## src/rtl/mips_pkg.sv

```systemverilog
// Shared definitions for the multi-cycle MIPS32 bus CPU: opcodes, function
// codes, FSM states and fixed addresses.
package mips_pkg;

    localparam logic [31:0] RESET_VECTOR = 32'hBFC0_0000;
    localparam logic [31:0] HALT_ADDR    = 32'h0000_0000;

    localparam logic [5:0] OP_SPECIAL = 6'h00;
    localparam logic [5:0] OP_J       = 6'h02;
    localparam logic [5:0] OP_BEQ     = 6'h04;
    localparam logic [5:0] OP_BNE     = 6'h05;
    localparam logic [5:0] OP_ADDIU   = 6'h09;
    localparam logic [5:0] OP_SLTI    = 6'h0A;
    localparam logic [5:0] OP_SLTIU   = 6'h0B;
    localparam logic [5:0] OP_ANDI    = 6'h0C;
    localparam logic [5:0] OP_ORI     = 6'h0D;
    localparam logic [5:0] OP_XORI    = 6'h0E;
    localparam logic [5:0] OP_LUI     = 6'h0F;
    localparam logic [5:0] OP_LW      = 6'h23;
    localparam logic [5:0] OP_SW      = 6'h2B;

    localparam logic [5:0] FN_SLL  = 6'h00;
    localparam logic [5:0] FN_SRL  = 6'h02;
    localparam logic [5:0] FN_SRA  = 6'h03;
    localparam logic [5:0] FN_JR   = 6'h08;
    localparam logic [5:0] FN_ADDU = 6'h21;
    localparam logic [5:0] FN_SUBU = 6'h23;
    localparam logic [5:0] FN_AND  = 6'h24;
    localparam logic [5:0] FN_OR   = 6'h25;
    localparam logic [5:0] FN_XOR  = 6'h26;
    localparam logic [5:0] FN_SLT  = 6'h2A;
    localparam logic [5:0] FN_SLTU = 6'h2B;

    typedef enum logic [1:0] {
        FETCH  = 2'd0,
        EXEC   = 2'd1,
        MEM    = 2'd2,
        HALTED = 2'd3
    } state_e;

    function automatic logic [31:0] sext16(input logic [15:0] v);
        return {{16{v[15]}}, v};
    endfunction

endpackage

```

## src/rtl/mips_regfile.sv

```systemverilog
// 32x32 general-purpose register file: two combinational read ports, one
// synchronous write port, $0 hardwired to zero, v0 tap for observation.
module mips_regfile
    import mips_pkg::*;
(
    input  logic        clk_i,
    input  logic        rst_ni,
    input  logic [4:0]  ra_addr_i,
    input  logic [4:0]  rb_addr_i,
    output logic [31:0] ra_data_o,
    output logic [31:0] rb_data_o,
    input  logic        we_i,
    input  logic [4:0]  wa_i,
    input  logic [31:0] wd_i,
    output logic [31:0] v0_o
);

    logic [31:0] regs_q [32];

    assign ra_data_o = (ra_addr_i == 5'd0) ? 32'h0 : regs_q[ra_addr_i];
    assign rb_data_o = (rb_addr_i == 5'd0) ? 32'h0 : regs_q[rb_addr_i];
    assign v0_o      = regs_q[2];

    // Register array; writes to $0 are dropped so it stays zero.
    always_ff @(posedge clk_i or negedge rst_ni) begin
        if (!rst_ni) begin
            for (int i = 0; i < 32; i++) begin
                regs_q[i] <= 32'h0;
            end
        end else if (we_i && (wa_i != 5'd0)) begin
            regs_q[wa_i] <= wd_i;
        end
    end

endmodule

```

## src/rtl/mips_bus_cpu.sv

```systemverilog
// Multi-cycle non-pipelined MIPS32 core on one shared Avalon-style bus.
// FETCH -> EXEC (-> MEM for LW/SW); halts when the next PC to fetch is 0.
module mips_bus_cpu
    import mips_pkg::*;
(
    input  logic        clk,
    input  logic        reset,
    output logic        active,
    output logic [31:0] register_v0,
    output logic [31:0] address,
    output logic        write,
    output logic        read,
    input  logic        waitrequest,
    output logic [31:0] writedata,
    output logic [3:0]  byteenable,
    input  logic [31:0] readdata
);

    state_e      state_q, state_d;
    logic [31:0] pc_q, pc_d;
    logic [31:0] ir_q, ir_d;
    logic        ds_q, ds_d;
    logic [31:0] tgt_q, tgt_d;
    logic [31:0] maddr_q, maddr_d;
    logic [31:0] sdata_q, sdata_d;

    logic [5:0]  op_s, fn_s;
    logic [4:0]  rs_s, rt_s, rd_s, sh_s;
    logic [31:0] simm_s, zimm_s, rs_val_s, rt_val_s, pc_plus4_s;
    logic        alu_we_s, br_s, is_lw_s, is_sw_s;
    logic [4:0]  alu_wa_s;
    logic [31:0] alu_res_s, br_tgt_s;
    logic [31:0] npc_s, tgt_next_s;
    logic        ds_next_s;
    logic        rf_we_s;
    logic [4:0]  rf_wa_s;
    logic [31:0] rf_wd_s;

    assign op_s       = ir_q[31:26];
    assign rs_s       = ir_q[25:21];
    assign rt_s       = ir_q[20:16];
    assign rd_s       = ir_q[15:11];
    assign sh_s       = ir_q[10:6];
    assign fn_s       = ir_q[5:0];
    assign simm_s     = sext16(ir_q[15:0]);
    assign zimm_s     = {16'h0, ir_q[15:0]};
    assign pc_plus4_s = pc_q + 32'd4;
    assign is_lw_s    = (op_s == OP_LW);
    assign is_sw_s    = (op_s == OP_SW);

    mips_regfile u_regfile (
        .clk_i     (clk),
        .rst_ni    (reset),
        .ra_addr_i (rs_s),
        .rb_addr_i (rt_s),
        .ra_data_o (rs_val_s),
        .rb_data_o (rt_val_s),
        .we_i      (rf_we_s),
        .wa_i      (rf_wa_s),
        .wd_i      (rf_wd_s),
        .v0_o      (register_v0)
    );

    // Decode and ALU for the instruction held in IR.
    always_comb begin
        alu_we_s  = 1'b0;
        alu_wa_s  = rt_s;
        alu_res_s = 32'h0;
        br_s      = 1'b0;
        br_tgt_s  = pc_plus4_s + {simm_s[29:0], 2'b00};
        case (op_s)
            OP_SPECIAL: begin
                alu_wa_s = rd_s;
                alu_we_s = 1'b1;
                case (fn_s)
                    FN_ADDU: alu_res_s = rs_val_s + rt_val_s;
                    FN_SUBU: alu_res_s = rs_val_s - rt_val_s;
                    FN_AND:  alu_res_s = rs_val_s & rt_val_s;
                    FN_OR:   alu_res_s = rs_val_s | rt_val_s;
                    FN_XOR:  alu_res_s = rs_val_s ^ rt_val_s;
                    FN_SLT:  alu_res_s = {31'd0, $signed(rs_val_s) < $signed(rt_val_s)};
                    FN_SLTU: alu_res_s = {31'd0, rs_val_s < rt_val_s};
                    FN_SLL:  alu_res_s = rt_val_s << sh_s;
                    FN_SRL:  alu_res_s = rt_val_s >> sh_s;
                    FN_SRA:  alu_res_s = $signed(rt_val_s) >>> sh_s;
                    FN_JR: begin
                        alu_we_s = 1'b0;
                        br_s     = 1'b1;
                        br_tgt_s = rs_val_s;
                    end
                    default: alu_we_s = 1'b0;
                endcase
            end
            OP_ADDIU: begin alu_we_s = 1'b1; alu_res_s = rs_val_s + simm_s; end
            OP_SLTI:  begin alu_we_s = 1'b1; alu_res_s = {31'd0, $signed(rs_val_s) < $signed(simm_s)}; end
            OP_SLTIU: begin alu_we_s = 1'b1; alu_res_s = {31'd0, rs_val_s < simm_s}; end
            OP_ANDI:  begin alu_we_s = 1'b1; alu_res_s = rs_val_s & zimm_s; end
            OP_ORI:   begin alu_we_s = 1'b1; alu_res_s = rs_val_s | zimm_s; end
            OP_XORI:  begin alu_we_s = 1'b1; alu_res_s = rs_val_s ^ zimm_s; end
            OP_LUI:   begin alu_we_s = 1'b1; alu_res_s = {ir_q[15:0], 16'h0}; end
            OP_BEQ:   br_s = (rs_val_s == rt_val_s);
            OP_BNE:   br_s = (rs_val_s != rt_val_s);
            OP_J: begin
                br_s     = 1'b1;
                br_tgt_s = {pc_plus4_s[31:28], ir_q[25:0], 2'b00};
            end
            default: alu_we_s = 1'b0;
        endcase
    end

    // A pending delay-slot target wins; a new branch only arms the slot.
    always_comb begin
        npc_s      = pc_plus4_s;
        ds_next_s  = 1'b0;
        tgt_next_s = tgt_q;
        if (ds_q) begin
            npc_s = tgt_q;
        end else if (br_s) begin
            ds_next_s  = 1'b1;
            tgt_next_s = br_tgt_s;
        end else begin
            npc_s = pc_plus4_s;
        end
    end

    // FSM next state, PC sequencing and register write-back.
    always_comb begin
        state_d = state_q;
        pc_d    = pc_q;
        ir_d    = ir_q;
        ds_d    = ds_q;
        tgt_d   = tgt_q;
        maddr_d = maddr_q;
        sdata_d = sdata_q;
        rf_we_s = 1'b0;
        rf_wa_s = 5'd0;
        rf_wd_s = 32'h0;
        case (state_q)
            FETCH: begin
                if (!waitrequest) begin
                    ir_d    = readdata;
                    state_d = EXEC;
                end else begin
                    state_d = FETCH;
                end
            end
            EXEC: begin
                pc_d  = npc_s;
                ds_d  = ds_next_s;
                tgt_d = tgt_next_s;
                if (is_lw_s || is_sw_s) begin
                    maddr_d = rs_val_s + simm_s;
                    sdata_d = rt_val_s;
                    state_d = MEM;
                end else begin
                    rf_we_s = alu_we_s;
                    rf_wa_s = alu_wa_s;
                    rf_wd_s = alu_res_s;
                    state_d = (npc_s == HALT_ADDR) ? HALTED : FETCH;
                end
            end
            MEM: begin
                if (!waitrequest) begin
                    rf_we_s = is_lw_s;
                    rf_wa_s = rt_s;
                    rf_wd_s = readdata;
                    state_d = (pc_q == HALT_ADDR) ? HALTED : FETCH;
                end else begin
                    state_d = MEM;
                end
            end
            HALTED:  state_d = HALTED;
            default: state_d = FETCH;
        endcase
    end

    // Bus outputs come from registered state only; reset forces them idle.
    always_comb begin
        read       = 1'b0;
        write      = 1'b0;
        address    = 32'h0;
        byteenable = 4'b0000;
        writedata  = 32'h0;
        if (reset) begin
            case (state_q)
                FETCH: begin
                    read       = 1'b1;
                    address    = {pc_q[31:2], 2'b00};
                    byteenable = 4'b1111;
                end
                MEM: begin
                    address    = {maddr_q[31:2], 2'b00};
                    byteenable = 4'b1111;
                    read       = is_lw_s;
                    write      = is_sw_s;
                    writedata  = is_sw_s ? sdata_q : 32'h0;
                end
                default: begin
                    read = 1'b0;
                end
            endcase
        end else begin
            read = 1'b0;
        end
    end

    assign active = reset && (state_q != HALTED);

    // Architectural state registers.
    always_ff @(posedge clk or negedge reset) begin
        if (!reset) begin
            state_q <= FETCH;
            pc_q    <= RESET_VECTOR;
            ir_q    <= 32'h0;
            ds_q    <= 1'b0;
            tgt_q   <= 32'h0;
            maddr_q <= 32'h0;
            sdata_q <= 32'h0;
        end else begin
            state_q <= state_d;
            pc_q    <= pc_d;
            ir_q    <= ir_d;
            ds_q    <= ds_d;
            tgt_q   <= tgt_d;
            maddr_q <= maddr_d;
            sdata_q <= sdata_d;
        end
    end

endmodule

```

## config.mk

```make
export PLATFORM = asap7
export DESIGN_NAME = mips_bus_cpu
export DESIGN_NICKNAME = d
export VERILOG_FILES = /design/src/rtl/mips_pkg.sv /design/src/rtl/mips_regfile.sv /design/src/rtl/mips_bus_cpu.sv
export SDC_FILE = /design/constraint.sdc
export NUM_CORES = 2
export LEC_CHECK = 0
export ABC_AREA = 1
export BUFFER_PORTS_ARGS = -buffer_cell BUFx2_ASAP7_75t_R
export CORE_MARGIN = 2.5
export CORE_UTILIZATION = 55
export CORNER = BC
export CTS_CLUSTER_SIZE = 14
export DETAILED_ROUTE_END_ITERATION = 10
export PLACE_DENSITY = 0.73
export SLEW_MARGIN = 20
export SYNTH_ARGS = -nofsm -noshare
export SYNTH_HDL_FRONTEND = slang
export SYNTH_SLANG_ARGS = --single-unit
```

## constraint.sdc

```tcl
# times in ps, capacitances in fF
create_clock -name clk -period 580 [get_ports clk]
set_clock_uncertainty 20 [all_clocks]
set_input_delay 0 -clock clk [delete_from_list [all_inputs] [get_ports clk]]
set_output_delay 0 -clock clk [all_outputs]
set_load 0.5 [all_outputs]
```

* Word-level counts from Yosys, hierarchy flattened
Cells that the tools add are included.
** Storage, ports and cells
- Output and inout bits :: 103
- Word-level logic and storage cells :: 161
- Bits in registers :: 1187
- Input port bits :: 35
** Cells by class
- Shift operators :: 3
- $lt $le $gt $ge :: 8
- Reductions and logical operators :: 18
- Multiplexer cells :: 49
- $add $sub $neg :: 5
- Equality and inequality tests :: 28
- Bitwise gates (word level) :: 11
** Operators by type and width (count)
- $bwmux W1024 :: 1
- $mux W32 :: 15
- $bmux W32 S5 :: 2
- $pmux W32 S10 :: 1
- $pmux W32 S8 :: 1
- $pmux W32 S2 :: 3
- $demux W32 S5 :: 1
- $add A32 B32 Y32 :: 3
- $lt A32 B32 Y1 :: 3
- $logic_not A32 Y1 :: 2
- $eq A6 B6 Y1 const B :: 9
- $eq A6 B4 Y1 const B :: 8
- $add A32 B3 Y32 const B :: 1
- $and A32 B16 Y32 :: 1
- $and A32 B32 Y32 :: 1
- $eq A32 B32 Y1 :: 1
- $lt A32 B16 Y1 :: 1
- $ne A32 B32 Y1 :: 1
- $or A32 B16 Y32 :: 1
- $or A32 B32 Y32 :: 1
- $shl A32 B5 Y32 :: 1
- $shr A32 B5 Y32 :: 1
- $sshr A32 B5 Y32 :: 1
- $sub A32 B32 Y32 :: 1
- other kinds (30) :: 61

* Logic depth before layout (Yosys ltp)
- Depth in word-level cells :: 11
- Mapped depth :: 28
- Depth with buffers taken out :: 24

* By module
Synthesis repeated with hierarchy kept, for this count alone.
** Unflattened totals
- Cell total of the unflattened synthesis :: 12150
- Area, all modules :: 1444.557 µm²
** Modules (own cells, without submodules)
- mips_regfile :: seq. area each 376.047 µm², cells each 8423, area an instance 1050.883 µm², times used 1
- mips_bus_cpu :: seq. area each 61.032 µm², cells each 3727, area an instance 393.675 µm², times used 1

* Worst setup path after synthesis
OpenSTA, ideal clock, no wires.
- Path kind :: register -> register
- Start :: register ir_q[21]
- End :: register u_regfile.regs_q[424] (netlist bit)
- Path buffers :: 4
- Setup time :: 15.2 ps
- Stages on the path, launching flop included :: 27
- Data arrival time :: 443.4 ps
- Data required time :: 544.8 ps
- Period minus slack after synthesis :: 478.5 ps
- Slack :: 101.5 ps
- Cells stage by stage :: DFFASRHQNx1 > BUFx12f > INVx8 > NAND2x2 > BUFx3 > BUFx3 > OAI21x1 > OAI21x1 > OAI21x1 > NOR2x1 > NOR2x2 > NOR2x1 > FAx1 > INVx1 > AOI21x1 > OAI21x1 > INVx1 > NAND2x1 > NAND2x1 > XOR2x2 > OA22x2 > NAND2x1 > OAI21x1 > NAND2x1 > AOI21x1 > BUFx3 > AOI21x1
** Between the ends
- Cells in the longest elaborated chain, start to end :: 11
- Elaborated cells between the ends (all ways) :: 20
- Classes of those cells :: 3 x add/sub; 9 x mux; 7 x bitwise; 1 x reduce/logical
** Ends and longest elaborated chain
- from (decl) :: RTL line mips_bus_cpu.sv:21 : logic [31:0] ir_q, ir_d;
- from (signal assigned) :: RTL line mips_bus_cpu.sv:222 : ir_q <= ir_d;
- $not A5 Y6 (not written as such) :: RTL line mips_regfile.sv:20 : assign ra_data_o = (ra_addr_i == 5'd0) ? 32'h0 : regs_q[ra_addr_i];
- $bmux W32 S5 :: RTL line mips_regfile.sv:20
- $mux W32 (not written as such) (2 in series) :: RTL line mips_regfile.sv:20
- $mux W32 * :: RTL line mips_regfile.sv:20
- $sub A32 B32 Y32 (tied with other cells) :: RTL line mips_bus_cpu.sv:77 : FN_SUBU: alu_res_s = rs_val_s - rt_val_s;
- $pmux W32 S10 :: RTL line mips_bus_cpu.sv:75 : case (fn_s)
- $pmux W32 S8 * :: RTL line mips_bus_cpu.sv:71 : case (op_s)
- $mux W32 * :: RTL line mips_bus_cpu.sv:151 : if (is_lw_s || is_sw_s) begin
- $pmux W32 S2 * :: RTL line mips_bus_cpu.sv:138 : case (state_q)
- $bwmux W1024 * :: RTL line mips_regfile.sv:31 : regs_q[wa_i] <= wd_i;
- to (signal, indexed assignment) :: RTL line mips_regfile.sv:31
- to (decl) :: RTL line mips_regfile.sv:18 : logic [31:0] regs_q [32];
Mark *: on every way between the ends. The rest lies on a longest branch, timed or not. The select of a mux whose other input is x is not followed.
A chain may end at the register's enable or synchronous reset.

* Worst setup path after layout
- Start :: register ir_q[16]
- End :: register u_regfile.regs_q[971] (netlist bit)
** Between the ends
- Cells in the longest elaborated chain, start to end :: 11
- Elaborated cells between the ends (all ways) :: 31
- Classes of those cells :: 2 x add/sub; 2 x order compare; 3 x shift; 15 x mux; 5 x bitwise; 4 x reduce/logical
** Ends and longest elaborated chain
- $not A5 Y6 (not written as such) :: RTL line mips_regfile.sv:21 : assign rb_data_o = (rb_addr_i == 5'd0) ? 32'h0 : regs_q[rb_addr_i];
- $bmux W32 S5 :: RTL line mips_regfile.sv:21
- $mux W32 (not written as such) (2 in series) :: RTL line mips_regfile.sv:21
- $mux W32 :: RTL line mips_regfile.sv:21
- $sub A32 B32 Y32 (tied with other cells) :: RTL line mips_bus_cpu.sv:77
- $pmux W32 S10 :: RTL line mips_bus_cpu.sv:75
- $pmux W32 S8 :: RTL line mips_bus_cpu.sv:71
- $mux W32 :: RTL line mips_bus_cpu.sv:151
- $pmux W32 S2 :: RTL line mips_bus_cpu.sv:138
- $bwmux W1024 :: RTL line mips_regfile.sv:31
Several ways; a longest one is shown, not always the timed one. The select of a mux whose other input is x is not followed.

==> key figures <==
Status
  – Run status: finished with violations
  – Failing checks: setup timing

Synthesis
  – Adder-cell share of the synthesized area: 0.1786%
  – Simple-gate share of the synthesized area: 24.86%
  – Yosys cell types: 51
  – Avg Cell Area, Syn: 0.1259 um^2
  – Compound-Gate Fraction of Synth Area: 34.14%
  – Yosys reg bits: about 1.2k
  – Synthesized area: between 1000 and 1500 um^2
  – YS warnings: 1
  – Post-synthesis xor/xnor area fraction: 1.967%
  – Post-Syn Instances: between 10k and 15k
  – Sequential element share of the synthesized area: 30.08%
  – Largest family of logic cells by synthesized area: compound AO/OA/AOI/OAI gates

STA
  – Tcrit/Tclk final: 103.9%
  – Finish-stage setup viols: roughly 660
  – Final TNS setup: -4126 ps
  – Post-layout min period: between 600 and 700 ps
  – FMAX: about 1.7 GHz
  – Slew Limit Fails: 0
  – RSZ-0062 raised after global routing: yes
  – Final hold violation count: 0
  – Final WS setup: -22.69 ps
  – Worst Tran Pin Value: 301.3 ps
  – Slew Limit Headroom: under 10%

Power and ir drop
  – Sw frac: a little over a third
  – Leak: between 1000 and 1500 nW
  – Gate power share: roughly a third
  – Worst VDD drop: ~3.7 mV
  – Internal power component: a little over 5 mW
  – Power Density: ~5000 nW/um^2
  – Flop pwr share: around a quarter
  – Switching power: between 2 and 3 mW
  – Clock group share of total power: around two fifths

Detailed routing
  – Detail Route Antenna Nets: 0
  – WL/cell: 3.659 um
  – DRT iter0 DRCs: 2617
  – Post-Route WL: ~50000 um
  – DR pass1 iterations: 5
  – Post-DR vias/cell: 8.855
  – DRC: 0
  – DR vias: roughly 120k

Layout
  – Number of diodes: 0
  – Non-Filler Instances: between 10k and 15k
  – Share of cells above drive strength 1: between 20% and 30%
  – FF/Latch Area: about 440 um^2
  – Fillcell total: between 10k and 15k
  – Multi-input logic area: 894.0 um^2
  – Synth-to-layout area growth: 11.55%
  – Final #Nets: roughly 13k

Worst setup path
  – CP max stage cell: DFFASRHQNx1
  – CP arrival: around 650 ps
  – Req. time, crit path: between 600 and 700 ps
  – Kind of critical path: reg2reg
  – CP peak stage delay: ~47 ps
  – Startpoint Class: flip-flop
  – Critical path's top delay family: simple AND/OR/NAND/NOR gates
  – Crit Path Max Fanout: 70
  – Crit path top cell by count: NAND2x1
  – CP endpoint kind: flip-flop
  – CP bufs+invs: 6

Clock tree
  – Longest Clk Path Bufs: 3
  – Cts bufs inserted: 92
  – H-tree Lvls: 3
  – Clk slew on worst S/H paths: roughly 12 ps
  – Clock sink count: between 1k and 1.5k
  – CTS tree: done
  – CTS root buffer: BUFx16f
  – Skew-Pair Late Insertion Delay: between 80 and 90 ps

GRT
  – Largest net degree at the start of global routing: between 100 and 150
  – GRT Total Usage: 18.23%
  – Vias in the first global route: between 100k and 150k
  – Remaining global-route overflow: 0
  – First-pass GRT wire length: approximately 70000 um

Floorplan
  – Row count: 189
  – Ports: roughly 140
  – Die height: roughly 56 um
  – Starting Density: a little under three fifths
  – Die area: 3181 um^2
  – Core Region: approximately 2600 um^2
  – Die W: around 56 um

Flow run
  – # Max-Cap Violations: 0

Place
  – Gpl congestion: about 0.74
  – DP Worst Slack: -1.061 ps
  – Dpl cells: approximately 13k
  – PortBufs: between 100 and 150
  – Hpwl dp: ~35000 um

Hold path
  – Worst hold path class: in2reg
-- per-layer routing --
layer	GRT usage (%)	vias up	wire length, um
M1	-	40070	-
M2	38.93	66720	13550
M3	36.10	13730	23710
M4	8.603	1535	10540
M5	5.823	84	2607
M6	0	10	60
M7	0	-	8
-- final timing paths --
kind | startpoint | end | slack (ps) | cells past startpoint
min in group asynchronous | reset | sdata_q[29] | 24 | 8
worst min register to register | tgt_q[8] | tgt_q[8] | 22 | 1
worst max-delay path | ir_q[16] | u_regfile.regs_q[971] | -23 | 25
worst max register to register | ir_q[16] | u_regfile.regs_q[971] | -23 | 25
worst min-delay path | readdata[0] | ir_q[0] | 22 | 11
max in group asynchronous | reset | u_regfile.regs_q[624] | 282 | 9
-- area by class of cell --
cell class                 instances  share of cell area (%)
multi-input combinational       8470                   55.16
sequential                      1153                   26.97
timing repair buffer            1352                   8.351
tie                             1155                   3.117
inverter                         993                   2.742
clock buffer                      95                   2.470
tap                              569                   1.024
clock inverter                     7                  0.1664
timing repair inverter             1                0.005397
-- cells by family after synthesis --
kind of cell / count (synthesis)
compound gates: 4266
xor+xnor: 178
fa+ha+maj: 17
buf+inv: 1913
flops: 1153
other cells: 2
simple gates: 4008
-- cell usage after synthesis (all sizes together) --
library cell	instances	area share, %
AOI21	2076	17
NOR2	1752	11
OAI21	1194	9.6
DFFASRHQN	1153	30
INV	993	3.0
NAND2	978	5.9
BUF	920	5.8
AND2	915	5.5
AO21	394	2.4
OA21	226	1.6
AND3	154	0.94
XOR2	144	1.6
AOI211	129	1.6
AO32	83	0.67
NAND3	60	0.66
NOR3	52	0.57
OAI22	49	0.49
AOI22	46	0.46
OR2	42	0.25
XNOR2	34	0.38
AO221	26	0.26
AOI221	20	0.28
AND4	19	0.13
OA211	14	0.11
MAJ	12	0.11
OR4	12	0.084
AND5	10	0.080
OR3	7	0.042
OR5	7	0.056
FA	5	0.070
OA22	4	0.040
AO22	3	0.027
AO31	2	0.032
TIEHI	1	0.0030
TIELO	1	0.0030
-- layout by cell type (no fill, tap or decap), drive strengths merged, types with 226 or more instances in the layout --
cell and count:
AND2 916, AO21 394, AOI21 2076, BUF 1447, DFFASRHQN 1153, INV 996
NAND2 978, NOR2 1752, OA21 226, OAI21 1194, TIEHI 1153
-- flip-flops by register name, summed over array words and instances, names as in the netlist --
register          cells
pc_q                 32
sdata_q              32
state_q               2
maddr_q              30
u_regfile.regs_q    960
tgt_q                32
ir_q                 32
ds_q                  1
u_regfile.v0_o       32
-- per-stage QoR --
stage	hold slack (ps)	total power, mW	utilization [%]	area, um^2
after floorplan	-45.79	4.092	-	1503
after global placement	-13.81	4.546	58.01	1520
final	22.07	8.153	61.85	1621
after detailed placement	-12.52	4.561	58.01	1520
after CTS	0.6458	7.915	60.56	1587
after global routing	15.91	8.284	61.85	1621
-- worst min-delay path: stages --
cell and delay (ps):
BUFx2 10, BUFx2 12, BUFx2 12, BUFx2 12, BUFx2 12, BUFx2 12, BUFx2 12, BUFx2 12
BUFx2 14, OA21x2 16, BUFx2 12
-- timing repair --
action / in CTS / in global routing
resized for setup: 2 / 304
pin swaps: 0 / 129
hold buffers: 320 / 0
cloned: 0 / 35
endpoints found under the setup margin: 328 / 883
endpoints found under the hold margin: 1839 / 0
setup buffers: 5 / 186
-- power groups by stage --
stage          Clock, mW  Combinational [mW]  Sequential [mW]
3_3_place_gp           0                2.36             2.18
3_5_place_dp           0                2.38             2.18
2_1_floorplan          0                1.92             2.18
6_report            3.37                2.65             2.14
5_1_grt             3.45                2.70             2.14
4_1_cts             3.35                2.43             2.14
No activity file was read; power rests on OpenSTA's default activity.
